$ cat src/rtl/serial_uart_endpoint_if.sv
// Processor-facing byte-serial port of the UART endpoint.
// The master is the processor and the slave is the endpoint.
interface serial_uart_endpoint_if;
    logic [7:0] cpu_data_in;
    logic       cpu_wren_in;
    logic       cpu_rden_in;
    logic [7:0] cpu_data_out;
    logic       cpu_valid_out;
    logic       cpu_ready_out;

    modport master (
        output cpu_data_in,
        output cpu_wren_in,
        output cpu_rden_in,
        input  cpu_data_out,
        input  cpu_valid_out,
        input  cpu_ready_out
    );

    modport slave (
        input  cpu_data_in,
        input  cpu_wren_in,
        input  cpu_rden_in,
        output cpu_data_out,
        output cpu_valid_out,
        output cpu_ready_out
    );
endinterface

$ cat src/rtl/serial_uart_endpoint.sv
// Bridges the processor serial port to an 8N1 UART line.
// TX and RX each have a show-ahead FIFO and a bit-timing FSM.
module serial_uart_endpoint #(
    parameter int CLKS_PER_BIT = 16,
    parameter int FIFO_DEPTH   = 4
) (
    input  logic                  clock,
    input  logic                  reset,
    serial_uart_endpoint_if.slave bus,
    input  logic                  uart_rx_in,
    output logic                  uart_tx_out,
    output logic                  rx_frame_err_out,
    output logic                  rx_overrun_out
);

    localparam int PTR_W = (FIFO_DEPTH > 2) ? $clog2(FIFO_DEPTH) : 1;
    localparam int CNT_W = $clog2(CLKS_PER_BIT);
    localparam logic [PTR_W:0]   DEPTH_C   = (PTR_W+1)'(FIFO_DEPTH);
    localparam logic [CNT_W-1:0] BIT_LAST  = CNT_W'(CLKS_PER_BIT - 1);
    localparam logic [CNT_W-1:0] HALF_LAST = CNT_W'(CLKS_PER_BIT / 2 - 1);

    localparam logic [1:0] TX_IDLE  = 2'd0;
    localparam logic [1:0] TX_START = 2'd1;
    localparam logic [1:0] TX_DATA  = 2'd2;
    localparam logic [1:0] TX_STOP  = 2'd3;

    localparam logic [2:0] RX_IDLE  = 3'd0;
    localparam logic [2:0] RX_START = 3'd1;
    localparam logic [2:0] RX_DATA  = 3'd2;
    localparam logic [2:0] RX_STOP  = 3'd3;
    localparam logic [2:0] RX_BREAK = 3'd4;

    logic [7:0]       tx_mem [FIFO_DEPTH];
    logic [PTR_W-1:0] tx_wr_ptr, tx_rd_ptr;
    logic [PTR_W:0]   tx_count;
    logic             tx_full, tx_push, tx_pop;
    logic [1:0]       tx_state;
    logic [CNT_W-1:0] tx_cnt;
    logic [2:0]       tx_bit;
    logic [7:0]       tx_shift;
    logic             tx_bit_end;

    logic [7:0]       rx_mem [FIFO_DEPTH];
    logic [PTR_W-1:0] rx_wr_ptr, rx_rd_ptr;
    logic [PTR_W:0]   rx_count;
    logic             rx_full, rx_push, rx_pop, rx_nonempty;
    logic [1:0]       rx_sync;
    logic             rx_s;
    logic [2:0]       rx_state;
    logic [CNT_W-1:0] rx_cnt;
    logic [2:0]       rx_bit;
    logic [7:0]       rx_shift;
    logic             rx_stop_tick;

    assign tx_full    = (tx_count == DEPTH_C);
    assign tx_push    = bus.cpu_wren_in && !tx_full;
    assign tx_pop     = (tx_state == TX_IDLE) && (tx_count != '0);
    assign tx_bit_end = (tx_cnt == BIT_LAST);

    assign bus.cpu_ready_out = !tx_full;

    always_ff @(posedge clock or negedge reset) begin
        if (!reset) begin
            tx_wr_ptr <= '0;
            tx_rd_ptr <= '0;
            tx_count  <= '0;
        end else begin
            if (tx_push) tx_wr_ptr <= tx_wr_ptr + 1'b1;
            if (tx_pop)  tx_rd_ptr <= tx_rd_ptr + 1'b1;
            case ({tx_push, tx_pop})
                2'b10:   tx_count <= tx_count + 1'b1;
                2'b01:   tx_count <= tx_count - 1'b1;
                default: tx_count <= tx_count;
            endcase
        end
    end

    always_ff @(posedge clock) begin
        if (tx_push) tx_mem[tx_wr_ptr] <= bus.cpu_data_in;
        if (tx_pop)
            tx_shift <= tx_mem[tx_rd_ptr];
        else if (tx_state == TX_DATA && tx_bit_end)
            tx_shift <= {1'b0, tx_shift[7:1]};
    end

    // The line is a registered output so it changes only on the bit-boundary edge.
    always_ff @(posedge clock or negedge reset) begin
        if (!reset) begin
            tx_state    <= TX_IDLE;
            tx_cnt      <= '0;
            tx_bit      <= '0;
            uart_tx_out <= 1'b1;
        end else begin
            case (tx_state)
                TX_IDLE: begin
                    tx_cnt <= '0;
                    tx_bit <= '0;
                    if (tx_pop) begin
                        tx_state    <= TX_START;
                        uart_tx_out <= 1'b0;
                    end
                end
                TX_START: begin
                    if (tx_bit_end) begin
                        tx_cnt      <= '0;
                        tx_state    <= TX_DATA;
                        uart_tx_out <= tx_shift[0];
                    end else begin
                        tx_cnt <= tx_cnt + 1'b1;
                    end
                end
                TX_DATA: begin
                    if (tx_bit_end) begin
                        tx_cnt <= '0;
                        if (tx_bit == 3'd7) begin
                            tx_state    <= TX_STOP;
                            uart_tx_out <= 1'b1;
                        end else begin
                            tx_bit      <= tx_bit + 1'b1;
                            uart_tx_out <= tx_shift[1];
                        end
                    end else begin
                        tx_cnt <= tx_cnt + 1'b1;
                    end
                end
                default: begin
                    uart_tx_out <= 1'b1;
                    if (tx_bit_end) begin
                        tx_cnt   <= '0;
                        tx_state <= TX_IDLE;
                    end else begin
                        tx_cnt <= tx_cnt + 1'b1;
                    end
                end
            endcase
        end
    end

    assign rx_s         = rx_sync[1];
    assign rx_full      = (rx_count == DEPTH_C);
    assign rx_nonempty  = (rx_count != '0);
    assign rx_stop_tick = (rx_state == RX_STOP) && (rx_cnt == BIT_LAST);
    assign rx_push      = rx_stop_tick && rx_s && !rx_full;
    assign rx_pop       = bus.cpu_rden_in && rx_nonempty;

    assign bus.cpu_valid_out = rx_nonempty;
    assign bus.cpu_data_out  = rx_nonempty ? rx_mem[rx_rd_ptr] : 8'h00;

    always_ff @(posedge clock or negedge reset) begin
        if (!reset) begin
            rx_sync   <= 2'b11;
            rx_wr_ptr <= '0;
            rx_rd_ptr <= '0;
            rx_count  <= '0;
        end else begin
            rx_sync <= {rx_sync[0], uart_rx_in};
            if (rx_push) rx_wr_ptr <= rx_wr_ptr + 1'b1;
            if (rx_pop)  rx_rd_ptr <= rx_rd_ptr + 1'b1;
            case ({rx_push, rx_pop})
                2'b10:   rx_count <= rx_count + 1'b1;
                2'b01:   rx_count <= rx_count - 1'b1;
                default: rx_count <= rx_count;
            endcase
        end
    end

    always_ff @(posedge clock) begin
        if (rx_push) rx_mem[rx_wr_ptr] <= rx_shift;
        if (rx_state == RX_DATA && rx_cnt == BIT_LAST)
            rx_shift <= {rx_s, rx_shift[7:1]};
    end

    // Start is confirmed at mid-bit, so every later sample lands mid-bit too.
    always_ff @(posedge clock or negedge reset) begin
        if (!reset) begin
            rx_state         <= RX_IDLE;
            rx_cnt           <= '0;
            rx_bit           <= '0;
            rx_frame_err_out <= 1'b0;
            rx_overrun_out   <= 1'b0;
        end else begin
            case (rx_state)
                RX_IDLE: begin
                    rx_cnt <= '0;
                    rx_bit <= '0;
                    if (!rx_s) rx_state <= RX_START;
                end
                RX_START: begin
                    if (rx_cnt == HALF_LAST) begin
                        rx_cnt   <= '0;
                        rx_state <= rx_s ? RX_IDLE : RX_DATA;
                    end else begin
                        rx_cnt <= rx_cnt + 1'b1;
                    end
                end
                RX_DATA: begin
                    if (rx_cnt == BIT_LAST) begin
                        rx_cnt <= '0;
                        if (rx_bit == 3'd7) rx_state <= RX_STOP;
                        else                rx_bit   <= rx_bit + 1'b1;
                    end else begin
                        rx_cnt <= rx_cnt + 1'b1;
                    end
                end
                RX_STOP: begin
                    if (rx_stop_tick) begin
                        rx_cnt <= '0;
                        if (!rx_s) begin
                            rx_frame_err_out <= 1'b1;
                            rx_state         <= RX_BREAK;
                        end else begin
                            if (rx_full) rx_overrun_out <= 1'b1;
                            rx_state <= RX_IDLE;
                        end
                    end else begin
                        rx_cnt <= rx_cnt + 1'b1;
                    end
                end
                default: begin
                    rx_cnt <= '0;
                    if (rx_s) rx_state <= RX_IDLE;
                end
            endcase
        end
    end

endmodule

$ cat src/flat_wrapper.sv
// flat-port wrapper written by rule: the top's interface ports become plain ports
module serial_uart_endpoint_flat 
#(
    parameter int CLKS_PER_BIT = 16,
    parameter int FIFO_DEPTH   = 4
)
  (clock, reset, uart_rx_in, uart_tx_out, rx_frame_err_out, rx_overrun_out, bus_cpu_data_in, bus_cpu_wren_in, bus_cpu_rden_in, bus_cpu_data_out, bus_cpu_valid_out, bus_cpu_ready_out);
  serial_uart_endpoint_if bus_i ();
  input  logic clock;
  input  logic reset;
  input  logic uart_rx_in;
  output logic uart_tx_out;
  output logic rx_frame_err_out;
  output logic rx_overrun_out;
  input wire logic [$bits(bus_i.cpu_data_in)-1:0] bus_cpu_data_in;
  input wire logic [$bits(bus_i.cpu_wren_in)-1:0] bus_cpu_wren_in;
  input wire logic [$bits(bus_i.cpu_rden_in)-1:0] bus_cpu_rden_in;
  output wire logic [$bits(bus_i.cpu_data_out)-1:0] bus_cpu_data_out;
  output wire logic [$bits(bus_i.cpu_valid_out)-1:0] bus_cpu_valid_out;
  output wire logic [$bits(bus_i.cpu_ready_out)-1:0] bus_cpu_ready_out;
  assign bus_i.cpu_data_in = bus_cpu_data_in;
  assign bus_i.cpu_wren_in = bus_cpu_wren_in;
  assign bus_i.cpu_rden_in = bus_cpu_rden_in;
  assign bus_cpu_data_out = bus_i.cpu_data_out;
  assign bus_cpu_valid_out = bus_i.cpu_valid_out;
  assign bus_cpu_ready_out = bus_i.cpu_ready_out;
  serial_uart_endpoint #(.CLKS_PER_BIT(CLKS_PER_BIT), .FIFO_DEPTH(FIFO_DEPTH)) u_core (.clock(clock), .reset(reset), .bus(bus_i), .uart_rx_in(uart_rx_in), .uart_tx_out(uart_tx_out), .rx_frame_err_out(rx_frame_err_out), .rx_overrun_out(rx_overrun_out));
endmodule
$ cat config.mk
export PLATFORM = ihp-sg13g2
export DESIGN_NAME = serial_uart_endpoint_flat
export DESIGN_NICKNAME = d
export VERILOG_FILES = /design/src/rtl/serial_uart_endpoint_if.sv /design/src/rtl/serial_uart_endpoint.sv /design/src/flat_wrapper.sv
export SDC_FILE = /design/constraint.sdc
export NUM_CORES = 1
export LEC_CHECK = 0
export BUFFER_PORTS_ARGS = -buffer_cell sg13g2_buf_4
export CORE_UTILIZATION = 64
export CTS_CLUSTER_SIZE = 5
export DETAILED_ROUTE_END_ITERATION = 6
export PLACE_DENSITY = 0.92
export SLEW_MARGIN = 0
export SYNTH_ARGS = -nofsm -noshare
export SYNTH_HDL_FRONTEND = slang
export SYNTH_SLANG_ARGS = --single-unit
$ cat constraint.sdc
create_clock -name clock -period 3.1 [get_ports clock]
set_clock_uncertainty 0.1 [all_clocks]
set_input_delay 0.155 -clock clock [delete_from_list [all_inputs] [get_ports clock]]
set_output_delay 0.155 -clock clock [all_outputs]
set_load 0.02 [all_outputs]
$ cat ihp-sg13g2_excerpts/config.mk
# From ihp-sg13g2/config.mk (excerpt)
# A value set with ?= is a default, which the design's own settings replace.
export DONT_USE_CELLS += \
sg13g2_lgcp_1 \
sg13g2_sighold \
sg13g2_slgcp_1 \
sg13g2_dfrbp_2
export IO_PLACER_V ?= Metal2
export IO_PLACER_H ?= Metal3
export CORE_MARGIN ?= 17.5
export PLACE_DENSITY ?= 0.65
export MIN_ROUTING_LAYER    ?= Metal2
export MAX_ROUTING_LAYER    ?= Metal5
$ cat ihp-sg13g2_excerpts/tech.lef
# From ihp-sg13g2/lef/sg13g2_tech.lef (excerpt)
LAYER Metal2
  TYPE ROUTING ;
  DIRECTION VERTICAL ;
  PITCH 0.48 ;
  WIDTH 0.20 ;
END Metal2
LAYER Metal3
  TYPE ROUTING ;
  DIRECTION HORIZONTAL ;
  PITCH 0.42 ;
  WIDTH 0.20 ;
END Metal3
LAYER Metal4
  TYPE ROUTING ;
  DIRECTION VERTICAL ;
  PITCH 0.48 ;
  WIDTH 0.20 ;
END Metal4
LAYER Metal5
  TYPE ROUTING ;
  DIRECTION HORIZONTAL ;
  PITCH 0.42 ;
  WIDTH 0.20 ;
END Metal5
# From ihp-sg13g2/lef/sg13g2_stdcell.lef (excerpt)
SITE CoreSite
  CLASS CORE ;
  SIZE 0.48 BY 3.78 ;
END CoreSite
$ cat ihp-sg13g2_excerpts/setRC.tcl
# From ihp-sg13g2/setRC.tcl (excerpt)
# kohm/um and pF/um, for estimates until the routed wires are extracted.
set_layer_rc -layer Metal2 -resistance 2.53519E-03 -capacitance 1.69121E-04
set_layer_rc -layer Metal3 -resistance 1.54329E-03 -capacitance 1.82832E-04
set_layer_rc -layer Metal4 -resistance 6.31424E-04 -capacitance 1.66454E-04
set_layer_rc -layer Metal5 -resistance 6.84051E-04 -capacitance 8.57431E-05
set_wire_rc -signal -resistance 2.07259E-03 -capacitance 1.73072E-04
set_wire_rc -clock -resistance 2.48603E-03 -capacitance 1.44812E-04
$ cat ihp-sg13g2_excerpts/cells.lib
/* Parts of the Liberty data used for synthesis and timing (excerpt, values as in the source).
   Cells: for some kinds of gate, the type with the most instances after synthesis. Some cells of
   the worst setup path after layout are included. Some of that path's arcs have their delay table,
   with only the index points near the path's slews and loads. Of an arc's conditions, only those
   that set its delay on the path are kept. Everything else is left out. */
/* ihp-sg13g2/lib/sg13g2_stdcell_typ_1p20V_25C.lib */
library (sg13g2_stdcell_typ_1p20V_25C) {
  delay_model : table_lookup;
  capacitive_load_unit (1,pf);
  leakage_power_unit : "1pW";
  time_unit : "1ns";
  voltage_unit : "1V";
  nom_temperature : 25;
  nom_voltage : 1.2;
  operating_conditions (sg13g2_stdcell_typ_1p20V_25C) {
    process : 1;
    temperature : 25;
    voltage : 1.2;
  }
  lu_table_template (TIMING_DELAY_7x7ds1) {
    variable_1 : input_net_transition;
    variable_2 : total_output_net_capacitance;
  }
  cell (sg13g2_dfrbpq_1) {
    area : 48.9888;
    cell_leakage_power : 510.516;
    pin (Q) {
      direction : "output";
      function : "IQ";
      timing () {
        related_pin : "CLK";
        timing_sense : non_unate;
        timing_type : rising_edge;
        cell_rise (TIMING_DELAY_7x7ds1) {
          index_1 ("0.0186, 0.0966");
          index_2 ("0.001, 0.0234");
          values ( \
            "0.156312, 0.221556", \
            "0.193883, 0.259702" \
          );
        }
      }
    }
    pin (CLK) {
      direction : "input";
      capacitance : 0.00276968;
      rise_capacitance : 0.00296935;
      fall_capacitance : 0.00253673;
    }
    pin (D) {
      direction : "input";
      capacitance : 0.00141962;
      rise_capacitance : 0.00140953;
      fall_capacitance : 0.00142972;
    }
    pin (RESET_B) {
      direction : "input";
      capacitance : 0.00508666;
      rise_capacitance : 0.00509659;
      fall_capacitance : 0.00507838;
    }
    ff (IQ,IQN) {
      clear : "RESET_B'";
      clocked_on : "CLK";
      next_state : "D";
    }
  }
  cell (sg13g2_mux2_1) {
    area : 18.144;
    cell_leakage_power : 246.339;
    pin (X) {
      direction : "output";
      function : "(!S*A0)+(S*A1)";
      timing () {
        related_pin : "S";
        timing_sense : negative_unate;
        timing_type : combinational;
        when : "(A0 * !A1)";
        cell_fall (TIMING_DELAY_7x7ds1) {
          index_1 ("0.6408, 1.263");
          index_2 ("0.001, 0.0234");
          values ( \
            "0.268417, 0.334422", \
            "0.330238, 0.396961" \
          );
        }
      }
    }
    pin (A0) {
      direction : "input";
      capacitance : 0.00278055;
      rise_capacitance : 0.00282301;
      fall_capacitance : 0.00273808;
    }
    pin (A1) {
      direction : "input";
      capacitance : 0.00288461;
      rise_capacitance : 0.0029269;
      fall_capacitance : 0.00284232;
    }
    pin (S) {
      direction : "input";
      capacitance : 0.00505031;
      rise_capacitance : 0.00509659;
      fall_capacitance : 0.00500403;
    }
  }
  cell (sg13g2_nand2_1) {
    area : 7.2576;
    cell_leakage_power : 81.2456;
    pin (Y) {
      direction : "output";
      function : "!(A*B)";
    }
    pin (A) {
      direction : "input";
      capacitance : 0.00288593;
      rise_capacitance : 0.00292764;
      fall_capacitance : 0.00284422;
    }
    pin (B) {
      direction : "input";
      capacitance : 0.00297812;
      rise_capacitance : 0.00309603;
      fall_capacitance : 0.0028602;
    }
  }
  cell (sg13g2_nand3_1) {
    area : 9.072;
    pin (Y) {
      direction : "output";
      function : "!(A*B*C)";
      timing () {
        related_pin : "B";
        timing_sense : negative_unate;
        timing_type : combinational;
        cell_fall (TIMING_DELAY_7x7ds1) {
          index_1 ("0.0186, 0.0966, 0.174");
          index_2 ("0.0234, 0.039");
          values ( \
            "0.188643, 0.281644", \
            "0.223065, 0.316535", \
            "0.254611, 0.349713" \
          );
        }
      }
    }
    pin (A) {
      direction : "input";
      capacitance : 0.00287977;
      rise_capacitance : 0.00291574;
      fall_capacitance : 0.0028438;
    }
    pin (B) {
      direction : "input";
      capacitance : 0.00300949;
      rise_capacitance : 0.00311491;
      fall_capacitance : 0.00290407;
    }
    pin (C) {
      direction : "input";
      capacitance : 0.00297917;
      rise_capacitance : 0.00310025;
      fall_capacitance : 0.00285809;
    }
  }
  cell (sg13g2_nor2_1) {
    area : 7.2576;
    cell_leakage_power : 82.9235;
    pin (Y) {
      direction : "output";
      function : "!(A+B)";
      timing () {
        related_pin : "B";
        timing_sense : negative_unate;
        timing_type : combinational;
        cell_rise (TIMING_DELAY_7x7ds1) {
          index_1 ("0.0966, 0.174, 0.3294");
          index_2 ("0.001, 0.0234");
          values ( \
            "0.0583183, 0.203188", \
            "0.0706742, 0.236449", \
            "0.0875366, 0.294866" \
          );
        }
      }
    }
    pin (A) {
      direction : "input";
      capacitance : 0.00304068;
      rise_capacitance : 0.00301218;
      fall_capacitance : 0.00306918;
    }
    pin (B) {
      direction : "input";
      capacitance : 0.00291906;
      rise_capacitance : 0.00299277;
      fall_capacitance : 0.00284534;
    }
  }
  cell (sg13g2_nor3_1) {
    area : 9.072;
    pin (Y) {
      direction : "output";
      function : "!(A+B+C)";
      timing () {
        related_pin : "C";
        timing_sense : negative_unate;
        timing_type : combinational;
        cell_rise (TIMING_DELAY_7x7ds1) {
          index_1 ("0.0186, 0.0966, 0.174");
          index_2 ("0.0234, 0.039, 0.0648");
          values ( \
            "0.255903, 0.392517, 0.618077", \
            "0.28532, 0.42247, 0.648649", \
            "0.315647, 0.452484, 0.678887" \
          );
        }
      }
    }
    pin (A) {
      direction : "input";
      capacitance : 0.00301098;
      rise_capacitance : 0.00297013;
      fall_capacitance : 0.00305182;
    }
    pin (B) {
      direction : "input";
      capacitance : 0.00302226;
      rise_capacitance : 0.00301265;
      fall_capacitance : 0.00303188;
    }
    pin (C) {
      direction : "input";
      capacitance : 0.00289876;
      rise_capacitance : 0.00297618;
      fall_capacitance : 0.00282134;
    }
  }
}
# After elaboration in Yosys (flattened, before gate mapping)
# Memory sizes are Yosys's and may differ from the RTL's.
# Cells that the tools add are included.
# op_classes
add_sub_neg,12
n_eq_ne,27
mux,41
bitwise_logic,1
reduce_logical,28
# op_table
cell,count
3-bit two-way mux,11
8-bit two-way mux,3
3-bit one-hot mux with 2 select lines,4
4-bit two-way mux,5
"3-bit by 1-bit adder with 3-bit output, second input constant",4
"3-bit == test, second input constant",4
2-bit two-way mux,6
"2-bit != test, second input constant",6
3-bit one-hot mux with 4 select lines,1
4-bit one-hot mux with 3 select lines,1
3-bit AND reduction,4
2-bit nonzero test,6
"2-bit by 1-bit != test with 1-bit output, second input constant",5
"2-bit by 1-bit adder with 2-bit output, second input constant",4
"4-bit by 1-bit adder with 4-bit output, second input constant",2
"4-bit == test, second input constant",2
1-bit logical AND,8
1-bit two-way mux,8
"2-bit by 1-bit == test with 1-bit output, second input constant",3
"2-bit == test, second input constant",3
"3-bit by 2-bit == test with 1-bit output, second input constant",2
2-bit one-hot mux with 3 select lines,1
6-bit AND reduction,1
3-bit nonzero test,2
11 further kinds,13
# totals
ff_bits,54
mem_bits_rw,64
in_bits,13
output_inout_bits,13
elab_cells,129
n_memories,2
# memory_table
name,depth,width,read_ports,rd_ports_with_merged_regs,write_ports,line,text
u_core.rx_mem,4,8,1,0,1,serial_uart_endpoint.sv:43,logic [7:0] rx_mem [FIFO_DEPTH];
u_core.tx_mem,4,8,1,0,1,serial_uart_endpoint.sv:33,logic [7:0] tx_mem [FIFO_DEPTH];

# Longest topological paths before layout
# logic_depth
word_depth,6
depth_mapped,7
depth_no_buf,5

# Worst setup path after synthesis
# Ideal clock, no wire load.
# synth_path
kind,reg2reg
startpoint,register u_core.rx_cnt[0]
endpoint,memory u_core.rx_mem[0][1]
setup_time_ns,0.122
arrival_time_ns,1.050
t_required_ns,2.878
setup_slack_ns,1.828
path_stages_with_launch,7
path_buffers,2
period_less_slack_ns,1.272
path_cell_list,dfrbpq_1 nand3_1 buf_4 nor4_2 and2_1 buf_8 mux2_1
# synth_via
elab_chain_len,6
# synth_lines
item,line,text
start: declaration,serial_uart_endpoint.sv:50,logic [CNT_W-1:0] rx_cnt;
start signal: assignment,serial_uart_endpoint.sv:193,rx_cnt <= rx_cnt + 1'b1;
start signal: assignment,serial_uart_endpoint.sv:202,rx_cnt <= rx_cnt + 1'b1;
start signal: assignment,serial_uart_endpoint.sv:216,rx_cnt <= rx_cnt + 1'b1;
4-bit == test,serial_uart_endpoint.sv:142,assign rx_stop_tick = (rx_state == RX_STOP) && (rx_cnt == BIT_LAST);
1-bit logical AND,serial_uart_endpoint.sv:142,
1-bit logical AND (2 in a row),serial_uart_endpoint.sv:143,assign rx_push = rx_stop_tick && rx_s && !rx_full;
1-bit two-way mux,serial_uart_endpoint.sv:168,if (rx_push) rx_mem[rx_wr_ptr] <= rx_shift;
1-bit two-way mux (implied by the code),serial_uart_endpoint.sv:168,
end: declaration,serial_uart_endpoint.sv:43,
# No other way between the ends.

# Worst setup path in the final report
# layout_path
startpoint,register u_core.rx_cnt[0]
endpoint,memory u_core.rx_mem[1][5]
# The elaborated chain is that of the path after synthesis.

# Cells and area after synthesis, for the excerpt's cell types
# synth_cell_usage
cell,count,area_um2
dfrbpq_1,118,5780.7
mux2_1,74,1342.7
nand2_1,32,232.2
nor2_1,26,188.7
nand3_1,11,99.8
nor3_1,9,81.6
other types (26),173,2318.4
total,443,10044.1

# Slew, load and delay along the final worst setup path
# Loads are pin plus wire capacitance. Wire resistance can move a delay away from a plain table lookup.
# layout_path_start
kind,reg2reg
launch_clk_at_ns,0.4215
# layout_path_arcs
cell,pins,edge_in_out,input_wire_delay_ns,input_slew_ns,fanout,load_cap_pF,arc_delay_ns
dfrbpq_1,CLK->Q,rise->rise,0.0000,0.0365,5,0.0212,0.2238
nand3_1,B->Y,rise->fall,0.0001,0.0932,5,0.0285,0.2518
nor2_1,B->Y,fall->rise,0.0003,0.2502,3,0.0110,0.1621
nand3_1,C->Y,rise->fall,0.0000,0.1428,1,0.0037,0.1107
nor3_1,C->Y,fall->rise,0.0000,0.0737,8,0.0566,0.5675
mux2_1,S->X,rise->fall,0.0011,0.7186,1,0.0037,0.2841
# layout_path_end
arrival_time_ns,2.0232
t_required_ns,3.3027
setup_slack_ns,1.2796

==> impl_metrics.toml <==
[worst_setup_path]
endpoint_kind = "flop"
crit_type = "reg -> reg"
ff2ff_setup_slack_ps = 1280
cp_max_fo = 8
slowest_delay_ps = 570
path_cells = "nand3_1, nor2_1, nand3_1, nor3_1, mux2_1"
critPathLaunch = "u_core.rx_cnt[0]"
cp.arrival_ps = 2020
cpMostUsedCell = "nand3_1"
crit_path_top_delay_cell = "nor3_1"
crit_required_ps = 3300
start_kind = "flop"
r2r_start = "u_core.rx_cnt[0]"
critPathBufInv = 0
critPathTopFamily = "simple AND/OR/NAND/NOR gates"

[sta]
rsz0062_at_grt = "no"
fin_tns_setup_ps = 0
worstMarginPinSlew_ps = 861.2
maxSlewHeadroom_pct = 65.65
report.final.setup_viol = 0
drv_fanout = 1
max_clock_freq_mhz = 549.3
slew_viol_final = 0
hold_viol_final = 0
min_period_ps = 1820
post-route-period-util_pct = 58.72

[global_route]
overflow = 0
grt_use_total_pct = 8.404
grt_pass1_wl_mm = 24.96
grt_antenna_before_repair = 0
grt_start_max_net_pins = 17
grt_pass1_vias = 3741

[pwr]
irDropWorstVdd_mv = 6.053
power_density_nw_per_um2 = 409.1
cellLeakagePower_nw = 302.0

[yosys]
synth_cell_types = 32
syn_avg_cell_area_um2 = 22.67
synth_seq_cells = 118
syn_area_um2 = 10040
synth_ff_type = "dfrbpq_1"
synth_comb_area_leader = "multiplexers"
synth.area.mux_share_pct = 19.83
yosys_warnings = 1
ys_seq_area_share_pct = 57.55
synthSimpleGateAreaFrac_pct = 11.27
synth-xor-area-share_pct = 2.457
synth_compound_area_share_pct = 3.988
postSynthCellCount = 443

[clock_network]
postCtsSetupBuffers = 0
clkTransAtPathRegs_ps = 40
htree_levels = 5
clk_latency_ps = 430
cts-buffers-inserted = 49
cts_tree = "done"
ctsResizeCount = 0
clockBufferDepth = 3
clkSinkCount = 118
root_buffer = "buf_4"

[routing]
first_iter_violations = 292
viasPerCell = 6.036
routedWlPerCell_um = 25.24
via_count = 3664
dr.pass1.iters = 4
ant_nets = 0
routed_wl_mm = 15.32
drc = 0

[place]
io_buffer_count = 25
place_congestion = 0.4670
dp_hpwl_mm = 10.06
place_inst = 536

[finish]
num-nets-final = 612
drive_above_1_share_pct = 13.34
synthToLayoutAreaGrowth_pct = 17.83
diodes = 0
final_cells = 607

[hold_path]
worstHoldStart = "u_core.rx_sync[0]"
hold_path.class = "reg -> reg"

[job]
drv_cap = 0

[outcome]
status = "finished, violations left"
violations = "max-fanout violations"

[floorplan]
die_w_um = 160.3
taps = 0
io_pins = 26
dieArea_um2 = 25690
fp.dieH_um = 160.3
rows = 32
coreArea_um2 = 15100
initial_core_util_pct = 66.54
==> registers in the layout, summed over array words and instances (netlist names), 4 cells and up <==
register         count
u_core.rx_mem       32
u_core.rx_cnt        4
u_core.tx_mem       32
u_core.rx_shift      8
u_core.tx_cnt        4
u_core.tx_shift      8
==> metrics by stage <==
| step | worst slack, ps | total power, mW | cell area (um2) | utilization [%] | hold WS [ps] |
|---|---|---|---|---|---|
| final | 1280 | 4.841 | 11840 | 78.40 | 97.32 |
| after global routing | 1176 | 5.036 | 11840 | 78.40 | 80.95 |
| after CTS | 1299 | 4.842 | 11840 | 78.40 | 98.87 |
| after detailed placement | 1350 | 3.583 | 10730 | 71.07 | 89.29 |
| after global placement | 1406 | 3.526 | 10730 | 71.07 | 88.63 |
| after floorplan | 1828 | 3.437 | 10620 | - | 83.58 |
==> final cells by class <==
cell class                 count  area (um2)
clock buffer                  49       856.4
inverter                      12       65.32
clock inverter                10       54.43
sequential                   118        5781
tie                           80       580.6
timing repair buffer          60       725.8
multi-input combinational    278        3772
fill                         510        3260
==> layout by cell type (no fill, tap or decap) <==
| master | count |
|---|---|
| a21o_1 | 1 |
| a21oi_1 | 13 |
| a21oi_2 | 1 |
| a22oi_1 | 11 |
| and2_1 | 7 |
| and3_1 | 1 |
| and4_1 | 2 |
| buf_1 | 23 |
| buf_4 | 58 |
| buf_8 | 16 |
| dfrbpq_1 | 118 |
| dlygate4sd3_1 | 12 |
| inv_1 | 22 |
| mux2_1 | 74 |
| mux2_2 | 2 |
| mux4_1 | 16 |
| nand2_1 | 32 |
| nand2b_1 | 7 |
| nand3_1 | 11 |
| nand3b_1 | 5 |
| nand4_1 | 8 |
| nor2_1 | 26 |
| nor2_2 | 1 |
| nor2b_1 | 14 |
| nor3_1 | 9 |
| nor3_2 | 2 |
| nor4_2 | 1 |
| o21ai_1 | 15 |
| or2_1 | 2 |
| tiehi | 80 |
| xnor2_1 | 10 |
| xor2_1 | 7 |
==> power breakdown <==
part	internal [mW]	switching [mW]	total [mW]
clock	0.774	0.470	1.24
sequential	2.60	0.183	2.78
combinational	0.458	0.357	0.814
total	3.83	1.01	4.84
==> Yosys cell counts (9+ instances only) <==
master / number / area (um2)
mux2_1: 74 / 1343
dfrbpq_1: 118 / 5781
mux4_1: 16 / 609.6
nand2_1: 32 / 232.2
o21ai_1: 15 / 136.1
nor2_1: 26 / 188.7
a21oi_1: 13 / 117.9
nand3_1: 11 / 99.79
inv_1: 12 / 65.32
buf_1: 12 / 87.09
nor2b_1: 14 / 127.0
xnor2_1: 10 / 145.2
nor3_1: 9 / 81.65
buf_2: 11 / 99.79
a22oi_1: 11 / 119.3
==> repair_timing <==
action	in CTS	in global routing
hold endpoints to repair	47	0
setup endpoints to repair	0	0
hold buffers	12	0
==> worst register-to-register path, stage delays in order (launching register included) <==
cell	delay [ps]
dfrbpq_1	220
nand3_1	250
nor2_1	160
nand3_1	110
nor3_1	570
mux2_1	290
==> cells by family (layout without fill, tap and decap cells) <==
family                 Yosys count  count (layout)
AND/OR/NAND/NOR                128             128
other                            1              80
multiplexers                    92              92
XOR/XNOR                        17              17
AO/OA/AOI/OAI                   41              41
flip-flops                     118             118
buffers and inverters           46             131
==> path summary, 6_finish.rpt <==
kind / end / cells past startpoint
setup / recovery: u_core.rx_mem[1][5] / 5
hold / removal: u_core.rx_sync[1] / 0
setup reg to reg: u_core.rx_mem[1][5] / 5
hold reg to reg: u_core.rx_sync[1] / 0
max in group asynchronous: u_core.rx_count[1] / 5
min in group asynchronous: u_core.tx_state[0] / 2
==> metal layers <==
| metal | global-route usage [%] | up-vias | wire (um) |
|---|---|---|---|
| Metal5 | 0 | - | 28 |
| Metal4 | 0.1587 | 2 | 523 |
| Metal3 | 11.05 | 96 | 5825 |
| Metal2 | 24.02 | 1664 | 8943 |
| Metal1 | - | 1902 | - |
Note: power is estimated with default switching activity, not from simulation.
